## src/rtl/encode_64b_66b_pcs_pkg.sv

```systemverilog
// Shared definitions for the 64b/66b PCS transmit encoder: XGMII control
// characters, 66b block types, sync headers, transmit FSM states and the
// word classifier that turns one XGMII word into a 66b block.
package encode_64b_66b_pcs_pkg;

    // XGMII control characters
    localparam logic [7:0] XG_IDLE  = 8'h07;
    localparam logic [7:0] XG_START = 8'hFB;
    localparam logic [7:0] XG_TERM  = 8'hFD;
    localparam logic [7:0] XG_SEQ   = 8'h9C;
    localparam logic [7:0] XG_ERROR = 8'hFE;

    // 7-bit 66b control codes
    localparam logic [6:0] CC_IDLE  = 7'h00;
    localparam logic [6:0] CC_ERROR = 7'h1E;

    // 66b block type field values
    localparam logic [7:0]  BT_CTRL   = 8'h1E;
    localparam logic [7:0]  BT_START0 = 8'h78;
    localparam logic [7:0]  BT_START4 = 8'h33;
    localparam logic [7:0]  BT_ORDSET = 8'h4B;
    // Terminate block types, byte k holds the type for /T/ in lane k
    localparam logic [63:0] BT_TERM_TABLE = 64'hFFE1_D2CC_B4AA_9987;

    // Sync headers
    localparam logic [1:0] HDR_DATA = 2'b10;
    localparam logic [1:0] HDR_CTRL = 2'b01;

    // Transmit state machine encoding
    localparam logic [2:0] TX_INIT = 3'd0;
    localparam logic [2:0] TX_C    = 3'd1;
    localparam logic [2:0] TX_D    = 3'd2;
    localparam logic [2:0] TX_T    = 3'd3;
    localparam logic [2:0] TX_E    = 3'd4;

    // Error block payload: type 1E followed by eight /E/ control codes
    localparam logic [63:0] ERR_BLOCK = {{8{CC_ERROR}}, BT_CTRL};

    typedef enum logic [2:0] {
        BLK_C = 3'd0,
        BLK_S = 3'd1,
        BLK_D = 3'd2,
        BLK_T = 3'd3,
        BLK_E = 3'd4
    } blk_cls_e;

    typedef struct packed {
        blk_cls_e    cls;
        logic [1:0]  head;
        logic [63:0] data;
    } blk_t;

    // Classify one XGMII word and build its unscrambled 66b block.
    // Anything not matching a legal pattern becomes an error block.
    function automatic blk_t classify(input logic [63:0] txd, input logic [7:0] txc);
        blk_t b;
        logic hit;
        logic err_lane;
        b.cls    = BLK_E;
        b.head   = HDR_CTRL;
        b.data   = ERR_BLOCK;
        hit      = 1'b0;
        err_lane = 1'b0;
        for (int l = 0; l < 8; l++) begin
            err_lane = err_lane | (txc[l] & (txd[8*l +: 8] == XG_ERROR));
        end
        if (err_lane) begin
            b.cls = BLK_E;
        end else if (txc == 8'h00) begin
            b.cls  = BLK_D;
            b.head = HDR_DATA;
            b.data = txd;
        end else if ((txc == 8'h01) && (txd[7:0] == XG_START)) begin
            b.cls  = BLK_S;
            b.data = {txd[63:8], BT_START0};
        end else if ((txc == 8'h01) && (txd[7:0] == XG_SEQ)) begin
            b.cls  = BLK_C;
            b.data = {txd[63:40], 8'h00, txd[31:8], BT_ORDSET};
        end else if ((txc == 8'h1F) && (txd[39:32] == XG_START) &&
                     (txd[31:0] == {4{XG_IDLE}})) begin
            b.cls  = BLK_S;
            b.data = {txd[63:40], 32'h0000_0000, BT_START4};
        end else if ((txc == 8'hFF) && (txd == {8{XG_IDLE}})) begin
            b.cls  = BLK_C;
            b.data = {{8{CC_IDLE}}, BT_CTRL};
        end else begin
            for (int k = 0; k < 8; k++) begin
                hit = (txc == (8'hFF << k)) && (txd[8*k +: 8] == XG_TERM);
                for (int j = 0; j < 8; j++) begin
                    hit = hit && ((j <= k) || (txd[8*j +: 8] == XG_IDLE));
                end
                if (hit) begin
                    b.cls       = BLK_T;
                    b.data      = 64'h0;
                    b.data[7:0] = BT_TERM_TABLE[8*k +: 8];
                    for (int m = 1; m < 8; m++) begin
                        b.data[8*m +: 8] = (m <= k) ? txd[8*(m-1) +: 8] : 8'h00;
                    end
                end
            end
        end
        return b;
    endfunction

endpackage

```

## src/rtl/encode_64b_66b_pcs_scrambler.sv

```systemverilog
// 64-bit parallel x^58+x^39+1 self-synchronous scrambler with registered
// output. Bit 0 is the first bit on the line. In bypass the payload passes
// through unchanged and the polynomial state is left alone.
module scrambler_58
    import encode_64b_66b_pcs_pkg::*;
#(
    parameter logic [57:0] SEED = 58'h3FF_FFFF_FFFF_FFFF
) (
    input  logic        clk_i,
    input  logic        rst_i,
    input  logic        en_i,
    input  logic        bypass_i,
    input  logic [63:0] data_i,
    output logic [63:0] data_o
);

    logic [57:0] state_r;
    logic [57:0] state_nxt_s;
    logic [63:0] scr_s;

    // Unrolled serial scrambler; returns {next_state, scrambled_word}
    function automatic logic [121:0] scramble64(input logic [57:0] s_in, input logic [63:0] d);
        logic [57:0] s;
        logic [63:0] o;
        s = s_in;
        o = 64'h0;
        for (int i = 0; i < 64; i++) begin
            o[i] = d[i] ^ s[38] ^ s[57];
            s    = {s[56:0], o[i]};
        end
        return {s, o};
    endfunction

    // Combinational scramble of the current word from the held state
    always_comb begin
        {state_nxt_s, scr_s} = scramble64(state_r, data_i);
    end

    // Output word and polynomial state advance only on valid input words
    always_ff @(posedge clk_i or posedge rst_i) begin
        if (rst_i) begin
            state_r <= SEED;
            data_o  <= 64'h0;
        end else if (en_i) begin
            if (bypass_i) begin
                data_o <= data_i;
            end else begin
                data_o  <= scr_s;
                state_r <= state_nxt_s;
            end
        end
    end

endmodule

```

## src/rtl/encode_64b_66b_pcs.sv

```systemverilog
// 64b/66b PCS transmit encoder. Stage 1 classifies the XGMII word, runs the
// transmit state machine and builds the 66b block; stage 2 scrambles the
// payload. Each stage only advances on a valid word, so a gearbox pause
// freezes data, header and scrambler state while valid keeps shifting.
module encode_64b_66b_pcs
    import encode_64b_66b_pcs_pkg::*;
#(
    parameter bit          SCRAMBLE_EN = 1'b1,
    parameter int          ERR_CNT_W   = 16,
    parameter logic [57:0] SCR_SEED    = 58'h3FF_FFFF_FFFF_FFFF
) (
    input  logic                 clk_i,
    input  logic                 rst_i,
    input  logic [63:0]          xgmii_txd_i,
    input  logic [7:0]           xgmii_txc_i,
    input  logic                 xgmii_txd_vld_i,
    input  logic                 err_clr_i,
    output logic [63:0]          encode_data_o,
    output logic [1:0]           encode_head_o,
    output logic                 encode_data_vld_o,
    output logic                 encode_error_o,
    output logic [ERR_CNT_W-1:0] err_cnt_o
);

    blk_t                 blk_s;
    logic [2:0]           state_r;
    logic [2:0]           state_nxt_s;
    logic [63:0]          enc_data_s;
    logic [1:0]           enc_head_s;
    logic                 enc_err_s;
    logic [63:0]          enc_data_r;
    logic [1:0]           enc_head_r;
    logic                 enc_err_r;
    logic                 vld1_r;
    logic [1:0]           head2_r;
    logic                 vld2_r;
    logic                 err2_r;
    logic [ERR_CNT_W-1:0] err_cnt_r;
    logic                 bypass_s;

    assign bypass_s = ~SCRAMBLE_EN;

    // Classify the incoming XGMII word
    always_comb begin
        blk_s = classify(xgmii_txd_i, xgmii_txc_i);
    end

    // Transmit state machine next-state; unknown states fall to TX_E
    always_comb begin
        state_nxt_s = TX_E;
        case (state_r)
            TX_INIT, TX_C, TX_T: begin
                case (blk_s.cls)
                    BLK_C:   state_nxt_s = TX_C;
                    BLK_S:   state_nxt_s = TX_D;
                    default: state_nxt_s = TX_E;
                endcase
            end
            TX_D: begin
                case (blk_s.cls)
                    BLK_D:   state_nxt_s = TX_D;
                    BLK_T:   state_nxt_s = TX_T;
                    default: state_nxt_s = TX_E;
                endcase
            end
            TX_E: begin
                case (blk_s.cls)
                    BLK_C:   state_nxt_s = TX_C;
                    BLK_D:   state_nxt_s = TX_D;
                    BLK_T:   state_nxt_s = TX_T;
                    default: state_nxt_s = TX_E;
                endcase
            end
            default: state_nxt_s = TX_E;
        endcase
    end

    // Landing in TX_E replaces the word with an error block
    always_comb begin
        if (state_nxt_s == TX_E) begin
            enc_data_s = ERR_BLOCK;
            enc_head_s = HDR_CTRL;
            enc_err_s  = 1'b1;
        end else begin
            enc_data_s = blk_s.data;
            enc_head_s = blk_s.head;
            enc_err_s  = 1'b0;
        end
    end

    // Stage 1: register encoded block and FSM state on valid words
    always_ff @(posedge clk_i or posedge rst_i) begin
        if (rst_i) begin
            vld1_r     <= 1'b0;
            state_r    <= TX_INIT;
            enc_data_r <= 64'h0;
            enc_head_r <= 2'b00;
            enc_err_r  <= 1'b0;
        end else begin
            vld1_r <= xgmii_txd_vld_i;
            if (xgmii_txd_vld_i) begin
                state_r    <= state_nxt_s;
                enc_data_r <= enc_data_s;
                enc_head_r <= enc_head_s;
                enc_err_r  <= enc_err_s;
            end
        end
    end

    // Stage 2 payload: scrambler owns the registered output word
    scrambler_58 #(
        .SEED     (SCR_SEED)
    ) u_scrambler (
        .clk_i    (clk_i),
        .rst_i    (rst_i),
        .en_i     (vld1_r),
        .bypass_i (bypass_s),
        .data_i   (enc_data_r),
        .data_o   (encode_data_o)
    );

    // Stage 2 header, valid and error pulse alongside the scrambled payload
    always_ff @(posedge clk_i or posedge rst_i) begin
        if (rst_i) begin
            vld2_r  <= 1'b0;
            err2_r  <= 1'b0;
            head2_r <= 2'b00;
        end else begin
            vld2_r <= vld1_r;
            err2_r <= vld1_r & enc_err_r;
            if (vld1_r) begin
                head2_r <= enc_head_r;
            end
        end
    end

    // Saturating error-block counter; clear beats a coincident increment
    always_ff @(posedge clk_i or posedge rst_i) begin
        if (rst_i) begin
            err_cnt_r <= {ERR_CNT_W{1'b0}};
        end else if (err_clr_i) begin
            err_cnt_r <= {ERR_CNT_W{1'b0}};
        end else if (vld1_r && enc_err_r && (err_cnt_r != {ERR_CNT_W{1'b1}})) begin
            err_cnt_r <= err_cnt_r + {{(ERR_CNT_W-1){1'b0}}, 1'b1};
        end
    end

    assign encode_head_o     = head2_r;
    assign encode_data_vld_o = vld2_r;
    assign encode_error_o    = err2_r;
    assign err_cnt_o         = err_cnt_r;

endmodule
```

## config.mk

```make
export PLATFORM = ihp-sg13g2
export DESIGN_NAME = encode_64b_66b_pcs
export DESIGN_NICKNAME = d
export VERILOG_FILES = /design/src/rtl/encode_64b_66b_pcs_pkg.sv /design/src/rtl/encode_64b_66b_pcs_scrambler.sv /design/src/rtl/encode_64b_66b_pcs.sv
export SDC_FILE = /design/constraint.sdc
export NUM_CORES = 1
export LEC_CHECK = 0
export ABC_AREA = 1
export BUFFER_PORTS_ARGS = -buffer_cell sg13g2_buf_2
export CAP_MARGIN = 20
export CORE_UTILIZATION = 51
export DETAILED_ROUTE_END_ITERATION = 7
export HOLD_SLACK_MARGIN = 0.02
export PLACE_DENSITY = 0.73
export REMOVE_ABC_BUFFERS = 1
export SLEW_MARGIN = 20
export SYNTH_ARGS = -nofsm -noshare
export SYNTH_HDL_FRONTEND = slang
export SYNTH_SLANG_ARGS = --single-unit
```

## constraint.sdc

```tcl
create_clock -name clk_i -period 7.36 [get_ports clk_i]
set_clock_uncertainty 0.2 [all_clocks]
set_input_delay 0.736 -clock clk_i [delete_from_list [all_inputs] [get_ports clk_i]]
set_output_delay 0.736 -clock clk_i [all_outputs]
set_load 0.01 [all_outputs]
```

==> impl_metrics.csv, run 1 <==
group,metric,value,unit
outcome,status,"completed",
timing,max_freq,0.3228,GHz
synthesis,synth_area_per_cell,15.45,µm²
critical_path,worstSetupPathDepth,16,
floorplanning,die_h,234.9,µm
clock_tree,cts_tree,"built",
critical_path,worst_setup_path_start_kind,"primary input",
placed_design,routabilityCongestion,0.5061,
global_routing,grt_max_degree,9,
final_layout,final_nets,1641,
timing,max_slew_margin,87.09,%
synthesis,yosys_warnings,1,
routing,vias_per_cell,6.215,
global_routing,antenna_found_initial,0,
floorplanning,dieArea,0.05520,mm²
timing,slew_viol_final,0,
critical_path,cp-end-kind,"flip-flop",
critical_path,cp_num_buf_inv,5,
critical_path,arrival,3090,ps
timing,tns,0,ps
timing,finalCritPeriodShare,42.09,%
routing,wl,45.93,mm
routing,wl_per_cell,29.35,µm
routing,wl_metal4,3.117,mm
critical_path,worstPathCellList,"buf_2 -> nand2_1 -> nor2b_1 -> nand2_2 -> nor4_1 -> o21ai_1 -> inv_1 -> nor2_1 -> o21ai_1 -> nand2_1 -> nand2_1 -> buf_1 -> buf_1 -> buf_1 -> nand2b_1 -> nand2_1",
clock_tree,clk_latency,310,ps
timing,hold_viol_final,0,
synthesis,netlist_area,0.02039,mm²
floorplanning,core,0.03925,mm²
floorplanning,num_io_pins,160,
routing,via_count,9726,
clock_tree,hold_buffers,0,
clock_tree,cts-buffers-inserted,32,
timing,period_needed,3098,ps
placed_design,io_buffers,159,
timing,finalSetupViolCount,0,
clock_tree,ctsResizeCount,0,
global_routing,grt_pass1_wl,69.42,mm
final_layout,most-common-layout-cells,"212 x dfrbpq_1, 176 x nand2_1, 159 x buf_2",
timing,fanout_violations,0,
clock_tree,cts_num_sinks,212,
floorplanning,num_rows,52,
power_and_ir_drop,irDropWorstVdd,4.956,mV
power_and_ir_drop,p_per_area,168.4,mW/mm²
worst_hold_path,hold_path.class,"reg2reg",
clock_tree,clk_pin_slew,30,ps
critical_path,reg2regPathDepth,12,
timing,holdWs,88.71,ps
routing,metal3_length,19.87,mm
final_layout,layout-drive-gt1-share,14.50,%
clock_tree,cts.htree.levels,2,
critical_path,cp_common_cell,"nand2_1",
synthesis,ys_seq_area_share,50.94,%
floorplanning,tapCellCount,0,
routing,final_antenna_net_count,0,
final_layout,fin_cells,1565,
synthesis,ys_seq_elements,212,
critical_path,path_delay_family,"simple AND/OR/NAND/NOR gates",
routing,drt_iter0_drc,691,
routing,first_pass_iters,6,
worst_hold_path,whs_path_depth,2,
floorplanning,die_w,234.9,µm
final_layout,n_antenna_cell,0,
flow_run,cap_violations,0,
timing,rsz0062_at_grt,"false",
global_routing,grt.total_usage,10.83,%
critical_path,cp.required,7350,ps
power_and_ir_drop,p_leak,1120,nW
placed_design,dp_cells,1531,
critical_path,path_max_fanout,8,
critical_path,slowest_stage,"nor4_1",
critical_path,criticalPathCategory,"in2reg",
synthesis,synth_cells,1320,
placed_design,dp_hpwl,37.50,mm
clock_tree,cts-root-buf,"buf_8",
final_layout,area_growth,15.37,%
final_layout,final_common_cell,"dfrbpq_1",
global_routing,grt_pass1_vias,9907,
timing,worst_pin_slew,323.6,ps
global_routing,grt_overflow,0,
clock_tree,post-cts-setup-buffers,0,
synthesis,synth_cell_types,32,
routing,wl_metal2,22.91,mm
critical_path,worst_path_largest_cell_delay,340,ps
clock_tree,clockBufferDepth,3,
floorplanning,initial_utilization,51.95,%
routing,route.detailed.drc,0,
==> final timing paths <==
path / slack (ps) / startpoint / endpoint
min in group asynchronous: 560 / rst_i / u_scrambler.state_r[41]
worst max register to register: 5040 / err_cnt_o[1] / err_cnt_o[3]
worst max-delay path: 4260 / xgmii_txc_i[7] / enc_data_r[57]
max in group asynchronous: 4700 / rst_i / u_scrambler.data_o[63]
worst min-delay path: 90 / u_scrambler.data_o[58] / u_scrambler.data_o[58]
worst min register to register: 90 / u_scrambler.data_o[58] / u_scrambler.data_o[58]
==> where the power goes <==
part,switching [mW],internal [mW]
logic,0.472,0.422
registers,0.142,1.99
clock network,0.334,0.600
==> worst min-delay path, delay by kind of cell (launching register included) <==
| kind | cells | cell delay (ps) |
|---|---|---|
| buffers and inverters | 1 | 30 |
| DFF | 1 | 170 |
| AOI/OAI and AO/OA | 1 | 50 |
==> cells by family after synthesis <==
logic type	count (synthesis)	synth area share (%)
mux	2	0.1780
compound gates	272	13.55
buf+inv	210	6.497
flops	212	50.94
xor+xnor	121	8.615
simple gates	503	20.22
==> cell usage after synthesis <==
master	n	share of area, %
a21oi_1	123	5.5
nor2_2	1	0.053
nor2_1	147	5.2
dfrbpq_1	212	51
nor3_1	31	1.4
nand2b_1	24	1.1
nand3_1	38	1.7
buf_8	2	0.23
buf_1	39	1.4
and4_1	1	0.071
inv_2	1	0.036
nand4_1	15	0.80
nor4_1	6	0.32
nand2_2	28	1.5
inv_1	157	4.2
o21ai_1	44	2.0
and3_1	3	0.19
buf_4	6	0.43
xnor2_1	61	4.3
a21o_1	58	3.6
nor2b_2	1	0.062
nor2b_1	12	0.53
nand3b_1	2	0.12
xor2_1	60	4.3
nand2_1	176	6.3
or2_1	1	0.044
nor3_2	3	0.24
mux2_1	2	0.18
buf_2	5	0.22
a22oi_1	47	2.5
and2_1	13	0.58
or4_1	1	0.071
==> sequential cells by signal (all words and copies together), names as in the netlist, 2 cells and up <==
signal,count
u_scrambler.state_r,58
encode_head_o,2
state_r,3
err_cnt_o,16
u_scrambler.data_o,64
enc_data_r,64
enc_head_r,2
==> final cells by class <==
cell class              count  area (µm²)
fillers                  2094       15730
clock inverters             1       10.89
multi-input cells         898        8678
repair buffers            263        2197
clock buffers              33        1388
flip-flops and latches    212       10390
inverters                 158       861.8
==> routing by layer <==
layer	vias up	global-route usage, %	part of all wire [%]
Metal2	4415	26.54	50
Metal5	-	0	0.083
Metal3	364	16.81	43
Metal4	4	1.039	6.8
Metal1	4943	-	-
==> per-stage QoR <==
stage	setup WS (ps)	cell area, µm²	power [mW]	util (%)
after floorplan	2625	19930	2.710	-
after global placement	4102	22120	3.021	56.37
after detailed placement	4025	22120	3.042	56.37
after CTS	4350	23520	3.978	59.93
after global routing	4085	23520	4.136	59.93
final	4262	23520	3.960	59.93
Note: power is estimated with default switching activity, not from simulation.
==> run 2: changes to the inputs <==
--- a/config.mk
+++ b/config.mk
@@ -11,7 +11,7 @@
 export CORE_UTILIZATION = 51
 export DETAILED_ROUTE_END_ITERATION = 7
 export HOLD_SLACK_MARGIN = 0.02
-export PLACE_DENSITY = 0.73
+export PLACE_DENSITY = 0.76
 export REMOVE_ABC_BUFFERS = 1
 export SLEW_MARGIN = 20
 export SYNTH_ARGS = -nofsm -noshare
==> constraint.sdc (replaced) <==
create_clock -name clk_i -period 2.7 [get_ports clk_i]
set_clock_uncertainty 0.2 [all_clocks]
set_input_delay 0.27 -clock clk_i [delete_from_list [all_inputs] [get_ports clk_i]]
set_output_delay 0.27 -clock clk_i [all_outputs]
set_load 0.01 [all_outputs]
==> impl_metrics.csv, run 2 (synthesis gave the netlist of run 1 again) <==
group,metric,value,unit
routing,vias_per_cell,6.306,
floorplanning,core,0.03925,mm²
outcome,status,"completed",
final_layout,top_regs,"enc_data_r: 64 flops, u_scrambler.data_o: 64 flops, u_scrambler.state_r: 58 flops",
timing,layout_setup_ws,120.3,ps
flow_run,cap_violations,0,
clock_tree,cts_num_sinks,212,
final_layout,area_growth,16.14,%
worst_hold_path,hold_path.class,"in2reg",
clock_tree,cts.htree.levels,2,
final_layout,layout-drive-gt1-share,14.72,%
global_routing,grt_pass1_wl,70.70,mm
placed_design,io_buffers,159,
critical_path,worstPathCellList,"dlygate4sd3_1 -> buf_2 -> nand2_1 -> inv_1 -> nand2_1 -> nor2_1 -> nand2_1 -> nor2_1 -> inv_1 -> nor2b_2 -> o21ai_1 -> inv_1 -> nor2_1 -> o21ai_1 -> nand2_1 -> nand2_1 -> buf_1 -> buf_1 -> nand2b_1 -> nand2_1",
global_routing,grt.total_usage,11.01,%
clock_tree,clk_latency,310,ps
final_layout,n_antenna_cell,0,
floorplanning,tapCellCount,0,
critical_path,cp_common_cell,"nand2_1",
floorplanning,die_w,234.9,µm
timing,rsz0062_at_grt,"false",
critical_path,cp-end-kind,"flip-flop",
routing,wl,46.77,mm
clock_tree,ctsResizeCount,0,
routing,drt_iter0_drc,891,
clock_tree,post-cts-setup-buffers,0,
timing,slew_viol_final,0,
timing,worst_pin_slew,393.2,ps
critical_path,worst_setup_path_start_kind,"primary input",
critical_path,arrival,2570,ps
global_routing,grt_max_degree,9,
clock_tree,cts-buffers-inserted,32,
placed_design,preCtsSetupSlack,-48.86,ps
floorplanning,num_io_pins,160,
critical_path,criticalPathCategory,"in2reg",
timing,fanout_violations,0,
power_and_ir_drop,p_per_area,456.4,mW/mm²
timing,tns,0,ps
timing,max_slew_margin,84.32,%
final_layout,final_nets,1652,
timing,period_needed,2580,ps
routing,via_count,9938,
critical_path,worst_path_largest_cell_delay,350,ps
placed_design,routabilityCongestion,0.5313,
global_routing,grt_pass1_vias,10020,
routing,route.detailed.drc,0,
clock_tree,clk_pin_slew,30,ps
power_and_ir_drop,irDropWorstVdd,10.22,mV
floorplanning,num_rows,52,
critical_path,slowest_stage,"dlygate4sd3_1",
timing,max_freq,0.3876,GHz
floorplanning,dieArea,0.05520,mm²
power_and_ir_drop,design_power_total,10.81,mW
clock_tree,cts-root-buf,"buf_8",
global_routing,antenna_found_initial,0,
routing,wl_per_cell,29.68,µm
final_layout,most-common-layout-cells,"212 x dfrbpq_1, 176 x nand2_1, 163 x buf_2",
power_and_ir_drop,p_leak,1111,nW
clock_tree,cts_tree,"built",
clock_tree,hold_buffers,7,
timing,hold_viol_final,0,
floorplanning,initial_utilization,51.95,%
final_layout,final_common_cell,"dfrbpq_1",
clock_tree,clockBufferDepth,3,
timing,finalSetupViolCount,0,
critical_path,path_max_fanout,8,
timing,finalCritPeriodShare,95.54,%
global_routing,grt_overflow,0,
floorplanning,die_h,234.9,µm
routing,first_pass_iters,5,
critical_path,cp.required,2690,ps
routing,final_antenna_net_count,0,
placed_design,dp_hpwl,38.12,mm
## run 2: worst max-delay path: cells and delay by family
| kind | cells | cell delay [ps] |
|---|---|---|
| compound gates | 2 | 300 |
| buf+inv | 7 | 1050 |
| simple gates | 11 | 950 |
## run 2: layout make-up
cell class / count / area [µm²]
clock buffers: 33 / 1388
repair buffers: 274 / 2355
multi-input cells: 898 / 8678
inverters: 158 / 861.8
clock inverters: 1 / 10.89
flip-flops and latches: 212 / 10390
fillers: 2090 / 15570
## run 2: power breakdown
part | internal (mW) | switching, mW
clock | 1.64 | 0.898
combinational | 1.16 | 1.30
sequential | 5.42 | 0.390
total | 8.22 | 2.59
## run 2: routing by layer
layer	up-vias	track usage, %	wire (µm)
Metal1	4971	-	-
Metal2	4533	27.28	23020
Metal3	428	17.31	20540
Metal4	6	0.4724	3165
Metal5	-	0	36
## run 2: through the flow
stage,utilization [%],instance area [µm²],std cells,hold WS (ps)
final,60.33,23680,1576,36.59
after floorplan,-,19930,1268,71.48
after global placement,56.48,22170,1535,82.81
after CTS,60.33,23680,1576,21.11
after global routing,60.33,23680,1576,24.39
after detailed placement,56.48,22170,1535,85.41
## run 2: path summary, 6_finish.rpt
check,from,end,slack (ps),cells after the start
worst max-delay path,xgmii_txd_i[40],enc_data_r[22],120,20
worst min-delay path,xgmii_txd_i[52],enc_data_r[52],40,3
worst max register to register,err_cnt_o[1],err_cnt_o[8],340,12
worst min register to register,u_scrambler.data_o[30],u_scrambler.data_o[30],90,2
max in group asynchronous,rst_i,enc_data_r[54],1290,5
min in group asynchronous,rst_i,u_scrambler.data_o[0],420,3
==> run 3: changes to the inputs <==
--- a/config.mk
+++ b/config.mk
@@ -8,6 +8,7 @@
 export ABC_AREA = 1
 export BUFFER_PORTS_ARGS = -buffer_cell sg13g2_buf_2
 export CAP_MARGIN = 20
+export CORE_MARGIN = 20
 export CORE_UTILIZATION = 51
 export DETAILED_ROUTE_END_ITERATION = 7
 export HOLD_SLACK_MARGIN = 0.02
==> impl_metrics.csv, run 3 (synthesis gave the netlist of run 1 again) <==
group,metric,value,unit
final_layout,fin_area,0.02375,mm²
worst_hold_path,hp-start,"xgmii_txd_i[24]",
global_routing,grt_max_degree,9,
global_routing,grt_overflow,0,
critical_path,criticalPathCategory,"in2reg",
timing,max_slew_margin,86.60,%
floorplanning,dieArea,0.05757,mm²
timing,max_freq,0.3950,GHz
critical_path,cp-end-kind,"flip-flop",
critical_path,r2r_slack,290,ps
critical_path,reg2reg_to,"err_cnt_o[2]",
routing,route.detailed.drc,0,
routing,via_count,10050,
routing,first_pass_iters,5,
final_layout,fin_cells,1584,
clock_tree,cts-root-buf,"buf_8",
critical_path,r2r_start,"err_cnt_o[0]",
final_layout,n_fill_cell,2095,
timing,finalCritPeriodShare,93.77,%
final_layout,final_common_cell,"dfrbpq_1",
placed_design,routabilityCongestion,0.5407,
final_layout,top_regs,"enc_data_r: 64 flops, u_scrambler.data_o: 64 flops, u_scrambler.state_r: 58 flops",
global_routing,grt.total_usage,10.67,%
clock_tree,cts_num_sinks,212,
timing,holdWs,43.45,ps
routing,wl_metal4,3.305,mm
timing,period_needed,2532,ps
timing,worst_pin_slew,335.9,ps
power_and_ir_drop,p_leak,1108,nW
final_layout,most-common-layout-cells,"212 x dfrbpq_1, 176 x nand2_1, 161 x buf_2",
floorplanning,die_w,239.9,µm
global_routing,grt_pass1_vias,10040,
floorplanning,die_h,239.9,µm
floorplanning,initial_utilization,51.95,%
placed_design,postPlaceCellArea,0.02222,mm²
clock_tree,cts-buffers-inserted,32,
worst_hold_path,hold_path.class,"in2reg",
final_layout,post-route-util,60.50,%
final_layout,final_nets,1660,
placed_design,dp_cells,1542,
clock_tree,clk_pin_slew,30,ps
routing,metal3_length,20.66,mm
clock_tree,clk_latency,310,ps
critical_path,cp-startpoint,"xgmii_txd_i[59]",
power_and_ir_drop,p_per_area,456.9,mW/mm²
routing,vias_per_cell,6.345,
clock_tree,cts.htree.levels,2,
timing,slew_viol_final,0,
floorplanning,num_rows,52,
critical_path,arrival,2520,ps
placed_design,dp_hpwl,38.73,mm
critical_path,cp.required,2680,ps
timing,fanout_violations,0,
critical_path,worst_setup_path_start_kind,"primary input",
timing,rsz0062_at_grt,"false",
outcome,status,"completed",
clock_tree,cts_tree,"built",
worst_hold_path,worstHoldEndpoint,"enc_data_r[24]",
routing,drt_iter0_drc,735,
final_layout,n_antenna_cell,0,
final_layout,area_growth,16.46,%
timing,hold_viol_final,0,
floorplanning,core,0.03925,mm²
routing,wl_metal2,23.61,mm
power_and_ir_drop,design_power_total,10.85,mW
worst_hold_path,whs_path_depth,3,
routing,wl,47.61,mm
routing,wl_per_cell,30.06,µm
final_layout,layout-drive-gt1-share,14.65,%
power_and_ir_drop,irDropWorstVdd,15.58,mV
flow_run,cap_violations,0,
clock_tree,clockBufferDepth,3,
critical_path,path_max_fanout,8,
global_routing,grt_pass1_wl,71.69,mm
global_routing,antenna_found_initial,0,
routing,final_antenna_net_count,0,
placed_design,io_buffers,159,
floorplanning,tapCellCount,0,
critical_path,reg2regPathDepth,12,
floorplanning,num_io_pins,160,
timing,finalSetupViolCount,0,
## run 3: cell count changes in the layout (fill, tap and decap cells not counted)
cell and change:
buf_1 +11, buf_2 -2, buf_4 -1, buf_8 +1, dlygate4sd3_1 -1, nor2_1 -1
nor2_2 +1, nor3_1 -1, nor3_2 +1
## run 3: per-layer routing
| layer | part of all wire [%] | global-route usage (%) |
|---|---|---|
| Metal5 | 0.084 | 0 |
| Metal4 | 6.9 | 0.5201 |
| Metal3 | 43 | 16.54 |
| Metal2 | 50 | 26.78 |
## run 3: how the worst max path moves through the flow
stage,endpoint,cells after the start,slack [ps]
2_1_floorplan,enc_data_r[0],1,-1570
3_3_place_gp,enc_data_r[42],15,200
3_5_place_dp,enc_data_r[50],15,140
4_1_cts,enc_data_r[42],19,200
5_1_grt,enc_data_r[42],19,6
6_report,enc_data_r[50],19,170
## run 3: power by group
| group | switching [mW] | internal (mW) |
|---|---|---|
| logic | 1.32 | 1.16 |
| clock network | 0.916 | 1.64 |
| registers | 0.392 | 5.42 |
## run 3: critical path: stages
cell,delay [ps]
dlygate4sd3_1,360
buf_2,100
nor2_1,50
nand2_1,40
nor2_2,60
nand2_1,70
inv_1,50
nand2_1,70
nand3_1,220
nor2_2,240
nand2_2,90
nor2_1,90
o21ai_1,90
nand2_1,60
nand2_1,200
buf_2,190
buf_1,150
nand2b_1,70
nand2_1,60
## run 3: cell type report
type / instances / area [µm²] / share of cell area [%]
sequential: 212 / 10390 / 43.74
multi-input combinational: 898 / 8689 / 36.59
timing repair buffer: 282 / 2410 / 10.15
clock buffer: 33 / 1388 / 5.846
inverter: 158 / 861.8 / 3.630
clock inverter: 1 / 10.89 / 0.04585
## run 3: timing repair
item,4_1_cts,5_1_grt
resized for setup,0,2
hold endpoints to repair,9,0
setup endpoints to repair,0,34
hold buffers,6,0
setup buffers,0,2
## run 3: through the flow
step                setup WS, ps  TNS, ps
floorplan                  -1569  -332560
global placement           198.6        0
detailed placement         141.7        0
CTS                        195.1        0
global route               6.251        0
finish                     168.2        0
